## src/rtl/fan_temp_ctrl.sv

```systemverilog
// Fan motor PWM controller driven by the DHT11 temperature/humidity bytes.
// Auto mode picks a speed level 0-3 via a hysteresis zone FSM on temperature.
// Manual mode takes the level from manual_level. The applied level ramps
// one step per PWM period, only at the period boundary.
// Optional feature macro: HUMID_BOOST_EN (auto target bumped one level when
// humidity >= H_BOOST).
module fan_temp_ctrl #(
  parameter int unsigned PWM_PERIOD = 100_000,
  parameter int unsigned DUTY1      = 40,
  parameter int unsigned DUTY2      = 70,
  parameter int unsigned T1         = 26,
  parameter int unsigned T2         = 28,
  parameter int unsigned T3         = 30,
  parameter int unsigned HYST       = 1,
  parameter int unsigned H_BOOST    = 80
) (
  input  logic       clk,
  input  logic       reset_p,
  input  logic [7:0] temperature,
  input  logic [7:0] humidity,
  input  logic       auto_en,
  input  logic [1:0] manual_level,
  output logic       fan_pwm,
  output logic [1:0] speed_level,
  output logic       period_tick
);

  localparam int unsigned CW = $clog2(PWM_PERIOD);
  localparam logic [CW-1:0] CNT_MAX = CW'(PWM_PERIOD - 1);

  // Duty thresholds in clk cycles; one extra bit so D3 can hold PWM_PERIOD.
  localparam logic [CW:0] D1 = (CW+1)'(PWM_PERIOD * DUTY1 / 100);
  localparam logic [CW:0] D2 = (CW+1)'(PWM_PERIOD * DUTY2 / 100);
  localparam logic [CW:0] D3 = (CW+1)'(PWM_PERIOD);

  localparam logic [8:0] T1_V    = 9'(T1);
  localparam logic [8:0] T2_V    = 9'(T2);
  localparam logic [8:0] T3_V    = 9'(T3);
  localparam logic [8:0] HYST_V  = 9'(HYST);
  localparam logic [8:0] BOOST_V = 9'(H_BOOST);

`ifdef HUMID_BOOST_EN
  localparam bit BoostEn = 1'b1;
`else
  localparam bit BoostEn = 1'b0;
`endif

  typedef enum logic [1:0] {Z0, Z1, Z2, Z3} zone_e;

  zone_e         zone;
  logic          run;
  logic [CW-1:0] pwm_cnt;
  logic [CW:0]   dsel;
  logic [8:0]    temp9;
  logic [8:0]    temp_hyst;
  logic          no_data;
  logic          ge1, ge2, ge3;
  logic          lt1, lt2, lt3;
  logic          boost_req;
  logic [1:0]    zone_lvl;
  logic [1:0]    auto_lvl;
  logic [1:0]    target;

  // Threshold compares, 9-bit unsigned. "temp < T - HYST" is evaluated as
  // "temp + HYST < T" so a threshold smaller than HYST never wraps.
  always_comb begin
    temp9     = {1'b0, temperature};
    temp_hyst = temp9 + HYST_V;
    no_data   = (temperature == 8'd0) && (humidity == 8'd0);
    ge1       = temp9 >= T1_V;
    ge2       = temp9 >= T2_V;
    ge3       = temp9 >= T3_V;
    lt1       = temp_hyst < T1_V;
    lt2       = temp_hyst < T2_V;
    lt3       = temp_hyst < T3_V;
  end

  // Target level selection, including the optional humidity boost.
  always_comb begin
    zone_lvl  = zone;
    boost_req = BoostEn && ({1'b0, humidity} >= BOOST_V) && (zone != Z3);
    auto_lvl  = boost_req ? zone_lvl + 2'd1 : zone_lvl;
    target    = auto_en ? auto_lvl : manual_level;
  end

  // Duty count for the currently applied level.
  always_comb begin
    dsel = '0;
    unique case (speed_level)
      2'd0: dsel = '0;
      2'd1: dsel = D1;
      2'd2: dsel = D2;
      2'd3: dsel = D3;
    endcase
  end

  // Zone FSM: at most one step per clk; missing reader data pins it to Z0.
  always_ff @(posedge clk or posedge reset_p) begin
    if (reset_p) begin
      zone <= Z0;
    end else if (no_data) begin
      zone <= Z0;
    end else begin
      unique case (zone)
        Z0: if (ge1) zone <= Z1;
        Z1: begin
          if (ge2)      zone <= Z2;
          else if (lt1) zone <= Z0;
        end
        Z2: begin
          if (ge3)      zone <= Z3;
          else if (lt2) zone <= Z1;
        end
        Z3: if (lt3) zone <= Z2;
      endcase
    end
  end

  // PWM counter, period tick, registered PWM output and boundary ramp.
  // The first clk after reset only arms the counter, so the first tick lands
  // on the first clk and pwm_cnt==0 coincides with period_tick from then on.
  always_ff @(posedge clk or posedge reset_p) begin
    if (reset_p) begin
      run         <= 1'b0;
      pwm_cnt     <= '0;
      period_tick <= 1'b0;
      fan_pwm     <= 1'b0;
      speed_level <= 2'd0;
    end else begin
      run     <= 1'b1;
      fan_pwm <= ({1'b0, pwm_cnt} < dsel);
      if (!run) begin
        pwm_cnt     <= '0;
        period_tick <= 1'b1;
      end else if (pwm_cnt == CNT_MAX) begin
        pwm_cnt     <= '0;
        period_tick <= 1'b1;
        if (speed_level < target)      speed_level <= speed_level + 2'd1;
        else if (speed_level > target) speed_level <= speed_level - 2'd1;
      end else begin
        pwm_cnt     <= pwm_cnt + CW'(1);
        period_tick <= 1'b0;
      end
    end
  end

endmodule

```

## config.mk

```make
export PLATFORM = ihp-sg13g2
export DESIGN_NAME = fan_temp_ctrl
export DESIGN_NICKNAME = d
export VERILOG_FILES = /design/src/rtl/fan_temp_ctrl.sv
export SDC_FILE = /design/constraint.sdc
export NUM_CORES = 1
export LEC_CHECK = 0
export ABC_AREA = 1
export ABC_CLOCK_PERIOD_IN_PS = 2250
export BUFFER_PORTS_ARGS = -buffer_cell sg13g2_buf_2
export CAP_MARGIN = 20
export CELL_PAD_IN_SITES_DETAIL_PLACEMENT = 1
export CELL_PAD_IN_SITES_GLOBAL_PLACEMENT = 2
export CORE_MARGIN = 35
export CORE_UTILIZATION = 30
export DETAILED_ROUTE_END_ITERATION = 10
export MAX_ROUTING_LAYER = Metal4
export PLACE_DENSITY_LB_ADDON = 0.1
export SETUP_SLACK_MARGIN = 0.15
export SLEW_MARGIN = 20
export SYNTH_ARGS = -nofsm -noshare
export SYNTH_HDL_FRONTEND = slang
export SYNTH_SLANG_ARGS = --single-unit
```

## constraint.sdc

```tcl
create_clock -name clk -period 2.25 [get_ports clk]
set_input_delay 0.45 -clock clk [delete_from_list [all_inputs] [get_ports clk]]
set_output_delay 0.45 -clock clk [all_outputs]
set_load 0.03 [all_outputs]
```

==> out/results.txt <==
Status -> finished clean
Post-synthesis mux area share -> 0
Worst Path Arrival -> 1.56 ns
R2r endpoint -> pwm_cnt[16]$_DFF_PP0_
Max-fanout violation count -> 0
Flop-to-flop setup slack -> 0.76 ns
Final setup viols -> 0
Hold_buf cts -> 0
GRT Util Overall -> 0.03927
CP required -> 2.32 ns
Reg2Reg Depth -> 9
Setup crit start kind -> flop
Crit path to -> pwm_cnt[16]$_DFF_PP0_
Max Slew Vio Count -> 0
ANT cells -> 0
Worst IR Drop VDD -> 0.8286 mV
Crit Path Max Fanout -> 5
Sequential-to-total area share from yosys stat -> 0.4606
Clk sinks -> 24
Comb power frac -> 0.107
Crit Path Class -> flop to flop
Initial antenna violation count -> 0
Crit share post-route -> 0.6626
Sequential share of power -> 0.697
DR DRC count -> 0
Tot Pwr -> 884.5 uW
First-pass GRT wire length -> 8.611 mm
Num CTS Buffers -> 5
Simple-gate area share of the yosys netlist -> 0.3483
CTS resizes -> 0
Worst-Margin Slew -> 0.2679 ns
Slew HR -> 0.8931
Largest family of logic cells by synthesized area -> simple AND/OR/NAND/NOR gates
Sw Ratio -> 0.1829
Pre-CTS WS -> 0.7227 ns
Placer Congestion -> 0.6770
Mapped Avg Cell Area -> 13.23 um^2
Syn Nets -> 214
Mapped Area -> 2553 um^2
First-pass DRT Iterations -> 4
Total grt overflow -> 0
Largest net degree at the start of global routing -> 9
Min Tclk post-route -> 1.491 ns
Initial Util -> 0.3186
CTS tree -> built
CTS Buffer Depth -> 2
Clock slew at reported path FFs -> 0.05 ns
Skew final -> 0.003549 ns
Cell area power density -> 308.0 nW/um^2
Final hold violations -> 0
WL/cell -> 23.78 um
Post-CTS Setup Inserts -> 0
Final Net Count -> 249
Clock root cell -> buf_4
RR Startpoint -> pwm_cnt[0]$_DFF_PP0_
Rows -> 23
Drt first-iter violations -> 17
Vias in the first global route -> 1,438
Remaining antenna violation count -> 0
Routed WL -> 5.375 mm
Number of H-tree levels -> 2
N_taps -> 0
Area grow syn2layout -> 12.51%
Skew-Pair Late Insertion Delay -> 0.19 ns
Cells after synthesis -> 193
Vias/cell -> 5.774
Core ar. -> 8012 um^2
Commonest non-fill, non-tap cells in the layout -> inv_1, nor2_1, nand2_1
IO buf count -> 24
Post-synthesis xor/xnor area fraction -> 0.02274
P_sw -> 161.7 uW
HPWL reported at the end of detailed placement -> 4.568 mm
Die H -> 162.2 um
Max_cap viols -> 0
Synth unique cells -> 20
Via count -> 1,305
Setup WS post-layout -> 0.7591 ns
P_leak -> 305.3 nW
Min-delay src -> pwm_cnt[0]$_DFF_PP0_
Worst Hold Class -> flop to flop
RSZ-0062 raised after global routing -> no
Post-synthesis compound-gate area fraction -> 0.08880
Full die area -> 26,320 um^2
Power share of the clock group -> 0.196
Crit end category -> flop
Commonest non-fill, non-tap cell in the layout -> inv_1
Internal power -> 722.5 uW
Achievable Freq -> 670.7 MHz
Synth Register Bits -> 24
Share of layout cells above drive strength 1 -> 0.1637
I/O pins -> 25
Total Neg Setup Slack -> 0 ns
Ys Warns -> 1
Die width -> 162.2 um
Critical path startpoint -> pwm_cnt[0]$_DFF_PP0_
## worst min path at each step
| stage | endpoint | slack [ns] | cells past startpoint |
|---|---|---|---|
| 6_report | pwm_cnt[0]$_DFF_PP0_ | 0.29 | 1 |
| 5_1_grt | pwm_cnt[0]$_DFF_PP0_ | 0.31 | 1 |
| 4_1_cts | pwm_cnt[0]$_DFF_PP0_ | 0.30 | 1 |
| 3_5_place_dp | pwm_cnt[0]$_DFF_PP0_ | 0.28 | 1 |
| 3_3_place_gp | pwm_cnt[0]$_DFF_PP0_ | 0.27 | 1 |
| 2_1_floorplan | pwm_cnt[0]$_DFF_PP0_ | 0.26 | 1 |
## critical path, stage by stage, from the launching register on
cell      delay, ns
dfrbpq_1       0.21
nand2_2        0.07
nor3_2         0.14
nand3_1        0.21
nor3_2         0.17
nand3_1        0.18
nor3_2         0.18
nand2_2        0.09
nand2_2        0.04
nor2b_2        0.09
## power by group through the flow
stage          combinational, mW  clock [mW]  sequential, mW
6_report                  0.0947       0.173           0.617
5_1_grt                    0.109       0.198           0.618
4_1_cts                   0.0967       0.182           0.617
3_3_place_gp              0.0919           0           0.623
3_5_place_dp              0.0965           0           0.625
2_1_floorplan             0.0657           0           0.619
## routing by layer
metal	global-route usage	part of all wire	wire length, um
Metal2	0.06054	0.48	2595
Metal3	0.05346	0.51	2758
Metal4	0	0.0039	21
Metal5	-	0	0
## kinds of logic after synthesis
kind of cell,count (synthesis)
AND/OR/NAND/NOR,104
buffers and inverters,36
other,1
XOR/XNOR,4
AO/OA/AOI/OAI,24
flip-flops,24
## stage by stage
step	std cells	cell area [um^2]	hold WS (ns)	utilization
2_1_floorplan	193	2553	0.2579	-
6_report	226	2872	0.2887	0.3585
5_1_grt	226	2872	0.3055	0.3585
4_1_cts	226	2872	0.2978	0.3585
3_5_place_dp	221	2800	0.2842	0.3494
3_3_place_gp	221	2800	0.2698	0.3494
## sequential cells by signal, summed over array words and instances (netlist names)
signal,count
auto_lvl,2
speed_level,2
fan_pwm,1
pwm_cnt,17
period_tick,1
run,1
## cell usage after synthesis (all sizes together)
cell,number,area share
a22oi,3,0.013
xnor2,3,0.017
inv,36,0.077
and2,1,0.0036
nor4,3,0.013
a21o,1,0.0050
nand2,28,0.084
o21ai,14,0.050
nor3,18,0.075
tiehi,1,0.0028
nor2b,3,0.012
a21oi,6,0.021
xor2,1,0.0057
dfrbpq,24,0.46
nand3,16,0.057
nor2,33,0.094
and3,2,0.010
## area by class of cell
class	count	area, um^2
inverter	36	196.0
clock buffer	5	72.58
multi-input combinational	132	1174
sequential	24	1176
fill	617	5140
tie	1	7.258
timing repair buffer	28	246.8
(Power assumes the default switching activity.)
